**src/rtl/widen16to32_pkg.sv**
```systemverilog
// Shared width constants and controller state encoding for the 16->32 packing path.
package cpu_width_pkg;

    localparam int HALF_W = 16;
    localparam int WORD_W = 2 * HALF_W;

    typedef enum logic [1:0] {
        FIRST  = 2'b00,
        SECOND = 2'b01,
        FULL   = 2'b10
    } width_state_e;

endpackage

```
**src/rtl/widen16to32.sv**
```systemverilog
// Packs two half-word beats into one registered word behind valid/ready handshakes.
// Build option WIDEN16TO32_SEXT_EN adds in_sext: a single beat sign-extended to a full word.
module widen16to32
    import cpu_width_pkg::*;
#(
    parameter int HALF_W    = cpu_width_pkg::HALF_W,
    parameter bit LOW_FIRST = 1'b1
) (
    input  logic                  clk,
    input  logic                  rst,
    input  logic [HALF_W-1:0]     in_data,
    input  logic                  in_valid,
    output logic                  in_ready,
`ifdef WIDEN16TO32_SEXT_EN
    input  logic                  in_sext,
`endif
    input  logic                  flush,
    output logic [2*HALF_W-1:0]   out_data,
    output logic                  out_valid,
    input  logic                  out_ready
);

    localparam int W = 2 * HALF_W;

    width_state_e        state_q;
    logic [HALF_W-1:0]   half_q;
    logic [W-1:0]        out_data_q;
    logic                out_valid_q;

    logic                accept;
    logic [W-1:0]        word_d;
    logic [W-1:0]        sext_d;

    // in_ready depends on state alone so no path exists from out_ready;
    // flush suppresses acceptance in both FIRST and SECOND.
    assign in_ready = (state_q != FULL);
    assign accept   = in_valid & in_ready & ~flush;

    always_comb begin
        word_d = '0;
        if (LOW_FIRST)
            word_d = {in_data, half_q};
        else
            word_d = {half_q, in_data};
    end

    assign sext_d = {{HALF_W{in_data[HALF_W-1]}}, in_data};

    always_ff @(posedge clk or posedge rst) begin
        if (rst) begin
            state_q     <= FIRST;
            half_q      <= '0;
            out_data_q  <= '0;
            out_valid_q <= 1'b0;
        end else begin
            case (state_q)
                FIRST: begin
                    if (accept) begin
`ifdef WIDEN16TO32_SEXT_EN
                        if (in_sext) begin
                            out_data_q  <= sext_d;
                            out_valid_q <= 1'b1;
                            state_q     <= FULL;
                        end else begin
                            half_q  <= in_data;
                            state_q <= SECOND;
                        end
`else
                        half_q  <= in_data;
                        state_q <= SECOND;
`endif
                    end
                end
                SECOND: begin
                    if (flush) begin
                        half_q  <= '0;
                        state_q <= FIRST;
                    end else if (accept) begin
                        out_data_q  <= word_d;
                        out_valid_q <= 1'b1;
                        state_q     <= FULL;
                    end
                end
                FULL: begin
                    // out_data_q keeps its value after the transfer
                    if (out_ready) begin
                        out_valid_q <= 1'b0;
                        state_q     <= FIRST;
                    end
                end
                default: begin
                    out_valid_q <= 1'b0;
                    state_q     <= FIRST;
                end
            endcase
        end
    end

    assign out_data  = out_data_q;
    assign out_valid = out_valid_q;

`ifndef WIDEN16TO32_SEXT_EN
    logic unused_sext;
    assign unused_sext = ^sext_d;
`endif

endmodule

```
**config.mk**
```make
export PLATFORM = asap7
export DESIGN_NAME = widen16to32
export DESIGN_NICKNAME = d
export VERILOG_FILES = /design/src/rtl/widen16to32_pkg.sv /design/src/rtl/widen16to32.sv
export SDC_FILE = /design/constraint.sdc
export NUM_CORES = 1
export LEC_CHECK = 0
export ABC_AREA = 0
export BUFFER_PORTS_ARGS = -buffer_cell BUFx2_ASAP7_75t_R
export CAP_MARGIN = 40
export CORE_MARGIN = 0.75
export CORE_UTILIZATION = 50
export CORNER = BC
export DETAILED_ROUTE_END_ITERATION = 8
export PLACE_DENSITY = 0.87
export RECOVER_POWER = 100
export SYNTH_ARGS = -nofsm -noshare
export SYNTH_HDL_FRONTEND = slang
export SYNTH_SLANG_ARGS = --single-unit
```
**constraint.sdc**
```tcl
# times in ps, capacitances in fF
create_clock -name clk -period 165 [get_ports clk]
set_clock_uncertainty 20 [all_clocks]
set_input_delay 8.25 -clock clk [delete_from_list [all_inputs] [get_ports clk]]
set_output_delay 8.25 -clock clk [all_outputs]
set_load 0.5 [all_outputs]
```
==> impl_results.md, run 1 <==
- Slew margin rel.: between 60% and 70%
- HPWL after DPL: 462.4 microns
- Commonest non-fill, non-tap cell in the layout: BUFx2
- CTS clk-pin slew, worst paths: about 32 ps
- Root buffer cell: BUFx2
- Total GRT Usage: around a tenth
- Startpoint types: flip-flop
- Final setup vio count: 50
- Max Slew Vio Count: 0
- Multi-input gate area: ~12 sq um
- Post-synthesis cell count: around 230
- CP startpoint: state_q[1]$_DFFE_PP0P_
- Period utilization: 110.8%
- Max clock buf depth: 2
- Routed wl M3: 462 microns
- Placed insts: about 400
- CP Cell Sequence: INVx1, OR4x1, BUFx3, BUFx6f, NAND2x1, OA21x2
- Pleak: between 20 and 30 nW
- Via count: around 3.1k
- Worst path depth: 6
- Share of layout cells above drive strength 1: between 40 and 50%
- Initial Util: 50.99%
- Minimum clock period: around 180 ps
- RePlAce Congestion: about 0.54
- Unrepaired setup endpoints after global routing: yes
- DRC Markers: 0
- Gr ovfl total: 0
- Slowest stage cell, crit path: DFFASRHQNx1
- Seq/Total Area, Yosys: a little over half
- Skew-Pair Late Insertion Delay: 42 ps
- First-pass GRT wire length: roughly 1300 microns
- Crit Path Class: flip-flop to flip-flop
- Post-DRT Antenna Nets: 0
- Number of global-route vias before repair: about 2.8k
- IO Count: 55
- Port Buffers: 54
- WP data arrival: 195 ps
- Syn. warnings: 1
- Post-Syn Area: 35.95 sq um
- Status: finished with violations
- Tot Pwr: between 1.5 and 2 mW
- Most frequent cells in the layout: BUFx2 (139), INVx1 (54), DFFASRHQNx1 (51), TIEHIx1 (51), OA21x2 (33)
- Filler Cell Count: 292
- Layout Nets: 462
- Yosys cell types: 22
- Hold WC Path Type: input pin to flip-flop
- Number of max-cap violations: 0
- Fin util: between 70% and 80%
- Die ar.: roughly 100 sq um
- Pwr Density: just over 30000 nW/um^2
- Worst reg2reg path startpoint: state_q[1]$_DFFE_PP0P_
- Max H-tree Level: 2
- Max VDD drop: around 0.0076 V
- Nature of the critical path endpoint: flip-flop
- Inserted Diodes: 0
- Reg2reg setup slack: -18 ps
- CTS tree: done
- Post-synth ARST share: 100.0%
- Die Width: around 10 microns
- Buf/Inv on CP: 3
- RR Endpoint: out_data[28]$_DFFE_PP0P_
- # clock sinks: between 50 and 60
- R2r worst-path depth: 6
- Starting DRT DRC Count: 48
- Rows: 31
- DRT M2 WL: around 270 microns
- Area delta synth->final: 46.72%
- Fin. Hold Viols: 0
- Most used DFF post-synth: DFFASRHQNx1
- Crit-path max FO: 5
- CP Capture Point: out_data[28]$_DFFE_PP0P_
- Syn avg cell area: about 0.15 sq um
- Routed wl M4: 100 microns
- Critical Path RT: ~180 ps
- Final WS setup: -17.86 ps
- Die Y-Extent: around 10 microns
- Avg Vias per Cell: 6.115
- #FFs+latches synth: 51
- Failing checks: negative setup slack
- Register area: slightly below 20 sq um
- Slew @ Worst Pin: 109.4 ps
- Number of buffers created by CTS: 5
- Peak Freq: ~5.5 GHz
- Drt total wl: 868 microns
- Placeable Area: around 70 sq um
- Finished Layout Cells: 504
- Top delay family on crit path: flip-flops
- First-pass DRT Iterations: 3
- CP max stage delay: about 47 ps
- DR WL/cell: ~1.7 microns
- Maximum number of pins on one net before global-route repair: 33
-- synthesized netlist by cell type (2+ instances only) --
master	instances	area, sq um
OAI22x1	16	2.333
AND3x1	2	0.1750
NAND2x1	35	3.062
INVx1	54	2.362
DFFASRHQNx1	51	19.33
BUFx3	3	0.2624
BUFx6f	6	0.8748
AOI22x1	15	2.187
BUFx12f	2	0.5249
BUFx4f	2	0.2333
OA21x2	33	3.368
BUFx2	2	0.1458
OR3x1	2	0.1750
-- worst register-to-register path, stage delays in order, from the launching register on --
cell	delay (ps)
DFFASRHQNx1	47
INVx1	10
OR4x1	32
BUFx3	19
BUFx6f	17
NAND2x1	10
OA21x2	18
-- flip-flops by register name, summed over array words and instances (netlist names) --
name and count:
out_valid 1, half_q 16, state_q 2, out_data 32
-- worst min-delay path by stage --
stage / startpoint / endpoint / slack (ps) / cells past startpoint
floorplan: in_data[15] / half_q[15]$_DFFE_PP0P_ / -10 / 2
global placement: in_data[7] / half_q[7]$_DFFE_PP0P_ / 6 / 3
detailed placement: in_data[6] / half_q[6]$_DFFE_PP0P_ / 6 / 3
CTS: flush / state_q[0]$_DFFE_PP0P_ / 2 / 6
global route: in_valid / out_valid$_DFFE_PP0P_ / 4 / 7
finish: in_valid / out_valid$_DFFE_PP0P_ / 4 / 7
-- where the power goes --
| part | total, mW | internal [mW] | switching (mW) |
|---|---|---|---|
| sequential | 0.763 | 0.648 | 0.115 |
| combinational | 0.672 | 0.387 | 0.285 |
| clock | 0.208 | 0.0564 | 0.152 |
| total | 1.64 | 1.09 | 0.552 |
-- cells by family after synthesis --
group | synth area share, %
buffers and inverters | 12.53
other | 0.1217
flip-flops | 53.77
XOR/XNOR | 0.4461
AND/OR/NAND/NOR | 10.62
AO/OA/AOI/OAI | 22.51
-- per-layer routing --
metal  GRT usage [%]  part of all wire [%]  vias to the layer above
M5             2.704                   4.3                        0
M4             2.262                    12                       46
M3             21.54                    53                      282
M7                 0                     0                        -
M6                 0                     0                        0
M1                 -                     -                     1100
M2             21.43                    31                     1654
-- final cells by class --
class                   count  area share (%)
flip-flops and latches     51           36.65
repair buffers            167           26.23
multi-input cells         110           23.66
inverters                  55           4.699
tie cells                  51           4.229
well taps                  62           3.427
clock buffers               6          0.8292
clock inverters             2          0.2764
-- stage by stage --
step	hold WS [ps]	area [sq um]	setup WS, ps	TNS (ps)
after floorplan	-9.899	38.33	-19.07	-478.0
after global placement	5.926	44.19	-7.994	-161.5
after detailed placement	6.162	44.19	-10.63	-231.1
after CTS	1.703	51.60	-12.70	-384.8
after global routing	3.790	52.75	-20.47	-719.2
final	4.053	52.75	-17.86	-579.1
-- what timing repair did --
item / 4_1_cts / 5_1_grt
cloned: 3 / 1
pin swaps: 2 / 4
hold endpoints to repair: 86 / 0
resized for setup: 14 / 14
setup buffers: 6 / 6
hold buffers: 78 / 0
endpoints found under the setup margin: 49 / 50
No activity file was read; power rests on OpenSTA's default activity.
==> inputs of run 2 (changes only) <==
--- a/config.mk
+++ b/config.mk
@@ -12,6 +12,7 @@
 export CORE_UTILIZATION = 50
 export CORNER = BC
 export DETAILED_ROUTE_END_ITERATION = 8
+export MAX_ROUTING_LAYER = M5
 export PLACE_DENSITY = 0.87
 export RECOVER_POWER = 100
 export SYNTH_ARGS = -nofsm -noshare
==> constraint.sdc (replaced) <==
# times in ps, capacitances in fF
create_clock -name clk -period 150 [get_ports clk]
set_clock_uncertainty 20 [all_clocks]
set_input_delay 7.5 -clock clk [delete_from_list [all_inputs] [get_ports clk]]
set_output_delay 7.5 -clock clk [all_outputs]
set_load 0.5 [all_outputs]
==> run 2 against run 1 <==
Compared with the run above: the flow still finishes with violations (negative setup slack); sequential share of layout area decreased by 0.33 points; sequential cell count stayed put; sequential power is 9.4% higher; non-clock buffer count grew 1; first-iteration DRC count grew 17%; utilization grew 0.68 points; worst hold slack lost 2.4 ps; clock power increased by 38%; count of clock-buffer cells in the layout increased by 1; power increased by 16%; routed wire length decreased by 2.2%; critical endpoint is now out_data[11]$_DFFE_PP0P_; highest routed layer unchanged.
==> impl_results.md, run 2 (synthesis gave the netlist of run 1 again) <==
- Logic pwr share: 41.1%
- Gr ovfl total: 0
- Slowest stage cell, crit path: DFFASRHQNx1
- Startpoint types: flip-flop
- CTS tree: done
- Hold slack final: roughly 1.7 ps
- First-pass DRT Iterations: 4
- Die ar.: 99.58 sq um
- Port Buffers: 54
- Tot Pwr: between 1.5 and 2 mW
- Die Y-Extent: 9.979 microns
- Place WS: -25.50 ps
- Clock power share: about 15%
- Multi-input gate area: between 10 and 15 sq um
- Minimum clock period: 182.7 ps
- Inserted Diodes: 0
- Crit Path Class: flip-flop to flip-flop
- Max Slew Vio Count: 0
- Avg Vias per Cell: between 5 and 6
- Final WS setup: -32.72 ps
- Crit path top cell by count: BUFx6f
- Hold WC Path Type: input pin to flip-flop
- Root buffer cell: BUFx2
- Crit-path max FO: 8
- Number of max-cap violations: 0
- Finished Layout Cells: a little over 500
- P_int: 1.293 mW
- CP Cell Sequence: BUFx6f, INVx6, AND4x2, BUFx6f, OA21x2
- IO Count: 55
- Number of flip-flops in the largest register: 32
- Maximum number of pins on one net before global-route repair: 35
- Number of buffers created by CTS: 5
- Unrepaired setup endpoints after global routing: yes
- First-pass GRT wire length: around 1400 microns
- # clock sinks: 51
- Area delta synth->final: 48.05%
- Hold Crit Depth: 7
- Number of global-route vias before repair: 2896
- Reg power frac: ~44%
- Most frequent cells in the layout: BUFx2 (135), INVx1 (54), DFFASRHQNx1 (51), TIEHIx1 (51), OA21x2 (33)
- Status: finished with violations
- Pwr Density: 35780 nW/um^2
- CP max stage delay: between 50 and 60 ps
- R2r worst-path depth: 5
- Filler Cell Count: 280
- Slew @ Worst Pin: 113.9 ps
- Critical Path RT: 160 ps
- WP data arrival: about 190 ps
- Drt total wl: between 800 and 900 microns
- Fin util: about three quarters
- Final setup vio count: 52
- Pleak: about 27 nW
- Max clock buf depth: 2
- Register area: between 15 and 20 sq um
- Switching share of power: 32.09%
- Max H-tree Level: 2
- Skew-Pair Late Insertion Delay: roughly 43 ps
- Via count: 2955
- Die Width: 9.979 microns
- HPWL after DPL: around 470 microns
- Placed insts: approximately 400
- Share of layout cells above drive strength 1: 49.89%
- Slew margin rel.: 64.39%
- Total GRT Usage: approximately 14%
- CTS clk-pin slew, worst paths: 33 ps
- Peak Freq: about 5.5 GHz
- Nature of the critical path endpoint: flip-flop
- Rows: 31
- Initial Util: 50.99%
- RePlAce Congestion: 0.5756
- Failing checks: negative setup slack
- Period utilization: 121.8%
- DR WL/cell: ~1.7 microns
- Placeable Area: approximately 70 sq um
- Starting DRT DRC Count: 56
- Max VDD drop: 0.009104 V
- DRC Markers: 0
- Fin. Hold Viols: 0
- P_sw: just over 0.6 mW
- Commonest non-fill, non-tap cell in the layout: BUFx2
- Layout Nets: about 460
- Post-DRT Antenna Nets: 0
-- run 2: power by group through the flow --
stage	clock network [mW]	logic, mW	registers, mW
2_1_floorplan	0	0.446	0.833
3_3_place_gp	0	0.641	0.840
3_5_place_dp	0	0.651	0.843
4_1_cts	0.286	0.728	0.833
5_1_grt	0.303	0.818	0.843
6_report	0.287	0.783	0.835
-- run 2: final cells by class --
cell class | instances | area share, %
tie | 51 | 4.191
multi-input combinational | 110 | 23.50
clock inverter | 1 | 0.1369
sequential | 51 | 36.32
tap | 62 | 3.396
inverter | 55 | 4.656
timing repair buffer | 168 | 26.35
clock buffer | 7 | 1.452
-- run 2: critical path: cells and delay by family (launching register included) --
kind / cells / cell delay (ps)
flip-flops: 1 / 54
AND/OR/NAND/NOR: 1 / 32
AO/OA/AOI/OAI: 1 / 16
buffers and inverters: 3 / 44
-- run 2: routing by layer --
| layer | up-vias | global-route usage, % | wire length (microns) |
|---|---|---|---|
| M1 | 1102 | - | - |
| M2 | 1585 | 22.92 | 281 |
| M3 | 222 | 23.75 | 447 |
| M4 | 46 | 2.838 | 86 |
| M5 | 0 | 3.090 | 34 |
| M6 | 0 | - | 0 |
| M7 | - | - | 0 |
-- run 2: path summary, 6_finish.rpt --
check | slack, ps | startpoint | endpoint
hold / removal | 2 | in_valid | out_valid$_DFFE_PP0P_
hold reg to reg | 24 | half_q[6]$_DFFE_PP0P_ | half_q[6]$_DFFE_PP0P_
setup / recovery | -33 | state_q[0]$_DFFE_PP0P_ | out_data[11]$_DFFE_PP0P_
setup reg to reg | -33 | state_q[0]$_DFFE_PP0P_ | out_data[11]$_DFFE_PP0P_
min in group asynchronous | 11 | rst | out_data[21]$_DFFE_PP0P_
max in group asynchronous | 40 | rst | half_q[11]$_DFFE_PP0P_
-- run 2: repair_timing --
item                                    4_1_cts  5_1_grt
gates resized for setup                      26        9
gates cloned                                  5        1
hold buffers                                 79        0
pin swaps                                     4        4
setup buffers                                 4        6
endpoints found under the setup margin       51       58
endpoints found under the hold margin        86        0
-- run 2: per-stage QoR --
stage / cell area [sq um] / TNS (ps)
after global routing: 53.23 / -1548
after global placement: 44.28 / -879.4
after detailed placement: 44.28 / -961.5
final: 53.23 / -1373
after floorplan: 38.33 / -1180
after CTS: 52.46 / -1244
==> inputs of run 3 (changes only) <==
--- a/config.mk
+++ b/config.mk
@@ -8,8 +8,10 @@
 export ABC_AREA = 0
 export BUFFER_PORTS_ARGS = -buffer_cell BUFx2_ASAP7_75t_R
 export CAP_MARGIN = 40
+export CELL_PAD_IN_SITES_DETAIL_PLACEMENT = 0
+export CELL_PAD_IN_SITES_GLOBAL_PLACEMENT = 1
 export CORE_MARGIN = 0.75
-export CORE_UTILIZATION = 50
+export CORE_UTILIZATION = 40
 export CORNER = BC
 export DETAILED_ROUTE_END_ITERATION = 8
 export MAX_ROUTING_LAYER = M5
==> run 3 against run 2 <==
Compared with the run above: the run still ends with negative setup slack unresolved; worst hold slack got worse by 0.87 ps; combinational power decreased by 5.7%; routed wire length decreased by 14%; worst setup slack improved by 3.1 ps; design area decreased by 1.6%; global-route usage decreased by 4.3 points; count of clock-buffer cells in the layout decreased by 1; critical path depth unchanged; utilization decreased by 15 points; clock power decreased by 11%; first-iteration DRC count decreased by 52%; critical path type unchanged; largest power group unchanged.
==> impl_results.md, run 3 (synthesis gave the netlist of run 1 again) <==
- Number of max-cap violations: 0
- Pwr Density: roughly 35000 nW/um^2
- Hold EP: state_q[0]$_DFFE_PP0P_
- Total GRT Usage: 9.767%
- Final WS setup: -29.65 ps
- IO Count: 55
- Maximum number of pins on one net before global-route repair: 32
- Gr ovfl total: 0
- Placed insts: approximately 400
- Drt total wl: ~730 microns
- Fin util: 60.39%
- RePlAce Congestion: 0.5393
- Root buffer cell: BUFx2
- Starting DRT DRC Count: 27
- Number of global-route vias before repair: approximately 2.6k
- Startpoint types: flip-flop
- Slew @ Worst Pin: slightly below 100 ps
- Initial Util: 41.45%
- Max H-tree Level: 2
- Skew-Pair Late Insertion Delay: 41 ps
- Unrepaired setup endpoints after global routing: yes
- DRC Markers: 0
- RR Endpoint: out_data[13]$_DFFE_PP0P_
- Hold Crit Depth: 6
- Nature of the critical path endpoint: flip-flop
- Number of buffers created by CTS: 5
- CTS clk-pin slew, worst paths: approximately 33 ps
- Setup TNS: -1245 ps
- # clock sinks: 51
- Final setup vio count: 52
- Port Buffers: 54
- Peak Freq: roughly 5.6 GHz
- Post-DRT Antenna Nets: 0
- Share of layout cells above drive strength 1: between 40% and 50%
- Inserted Diodes: 0
- First-pass GRT wire length: 1191 microns
- R2r worst-path depth: 5
- CTS tree: done
- HPWL after DPL: 442.8 microns
- Finished Layout Cells: between 500 and 600
- Commonest non-fill, non-tap cell in the layout: BUFx2
- DR WL/cell: 1.446 microns
- Failing checks: negative setup slack
- Critical Path RT: between 150 and 200 ps
- Area delta synth->final: 45.70%
- Fin. Hold Viols: 0
- Die Width: roughly 11 microns
- Placeable Area: between 80 and 90 sq um
- Die ar.: ~120 sq um
- Avg Vias per Cell: between 5 and 6
- Minimum clock period: about 180 ps
- Reg2reg setup slack: -30 ps
- Crit Path Class: flip-flop to flip-flop
- Slew margin rel.: 69.81%
- Worst reg2reg path startpoint: state_q[0]$_DFFE_PP0P_
- Hold slack final: roughly 0.83 ps
- Min-delay src: flush
- Layout Nets: approximately 460
- Rows: 34
- Max clock buf depth: 2
- First-pass DRT Iterations: 3
- Pleak: about 26 nW
- WP data arrival: between 150 and 200 ps
- Period utilization: 119.8%
- Die Y-Extent: around 11 microns
- Max Slew Vio Count: 0
- Crit-path max FO: 7
- Status: finished with violations
- Number of flip-flops in the largest register: 32
- Max VDD drop: about 0.011 V
- Hold WC Path Type: input pin to flip-flop
- Place WS: -29.09 ps
- Most frequent cells in the layout: BUFx2 (134), INVx1 (54), DFFASRHQNx1 (51), TIEHIx1 (51), OA21x2 (33)
- Via count: roughly 2.8k
run 3: layer usage:
layer	vias up	global-route usage, %	wire length (microns)
M1	1090	-	-
M2	1507	17.41	286
M3	148	15.35	365
M4	35	1.686	53
M5	0	2.098	25
M6	0	-	0
M7	-	-	0
run 3: how the worst max path moves through the flow:
stage	startpoint	end	depth (start not counted)
3_5_place_dp	state_q[0]$_DFFE_PP0P_	out_data[12]$_DFFE_PP0P_	5
4_1_cts	state_q[0]$_DFFE_PP0P_	out_data[9]$_DFFE_PP0P_	5
3_3_place_gp	state_q[0]$_DFFE_PP0P_	out_data[12]$_DFFE_PP0P_	5
2_1_floorplan	state_q[1]$_DFFE_PP0P_	out_data[17]$_DFFE_PP0P_	6
6_report	state_q[0]$_DFFE_PP0P_	out_data[13]$_DFFE_PP0P_	5
5_1_grt	state_q[1]$_DFFE_PP0P_	out_data[18]$_DFFE_PP0P_	5
run 3: stage by stage:
| stage | power (mW) | instance area, sq um |
|---|---|---|
| 2_1_floorplan | 1.279 | 38.33 |
| 3_3_place_gp | 1.474 | 43.93 |
| 3_5_place_dp | 1.482 | 43.93 |
| 4_1_cts | 1.795 | 51.58 |
| 5_1_grt | 1.890 | 52.39 |
| 6_report | 1.826 | 52.39 |
run 3: timing repair:
| item | in CTS | in global routing |
|---|---|---|
| setup endpoints to repair | 51 | 56 |
| setup buffers | 1 | 5 |
| hold endpoints to repair | 86 | 0 |
| hold buffers | 78 | 0 |
| gates resized for setup | 25 | 13 |
| cloned | 6 | 2 |
| pin swaps | 4 | 2 |
run 3: area by class of cell:
class | instances | area (sq um)
Multi-Input combinational cell | 110 | 12.51
Fill cell | 440 | 34.37
Clock inverter | 2 | 0.1750
Sequential cell | 51 | 19.33
Tie cell | 51 | 2.231
Clock buffer | 6 | 0.5395
Timing Repair Buffer | 162 | 13.14
Tap cell | 68 | 1.983
Inverter | 55 | 2.479
run 3: worst max-delay path: stages, from the launching register on:
cell and delay [ps]:
DFFASRHQNx1 54, BUFx6f 19, INVx6 6, AND4x2 34, BUFx6f 18, OA21x2 15
run 3: power breakdown:
part | leakage [nW] | switching [mW] | internal, mW
registers | 6.02 | 0.120 | 0.713
clock network | 0.500 | 0.168 | 0.0862
logic | 19.9 | 0.302 | 0.435
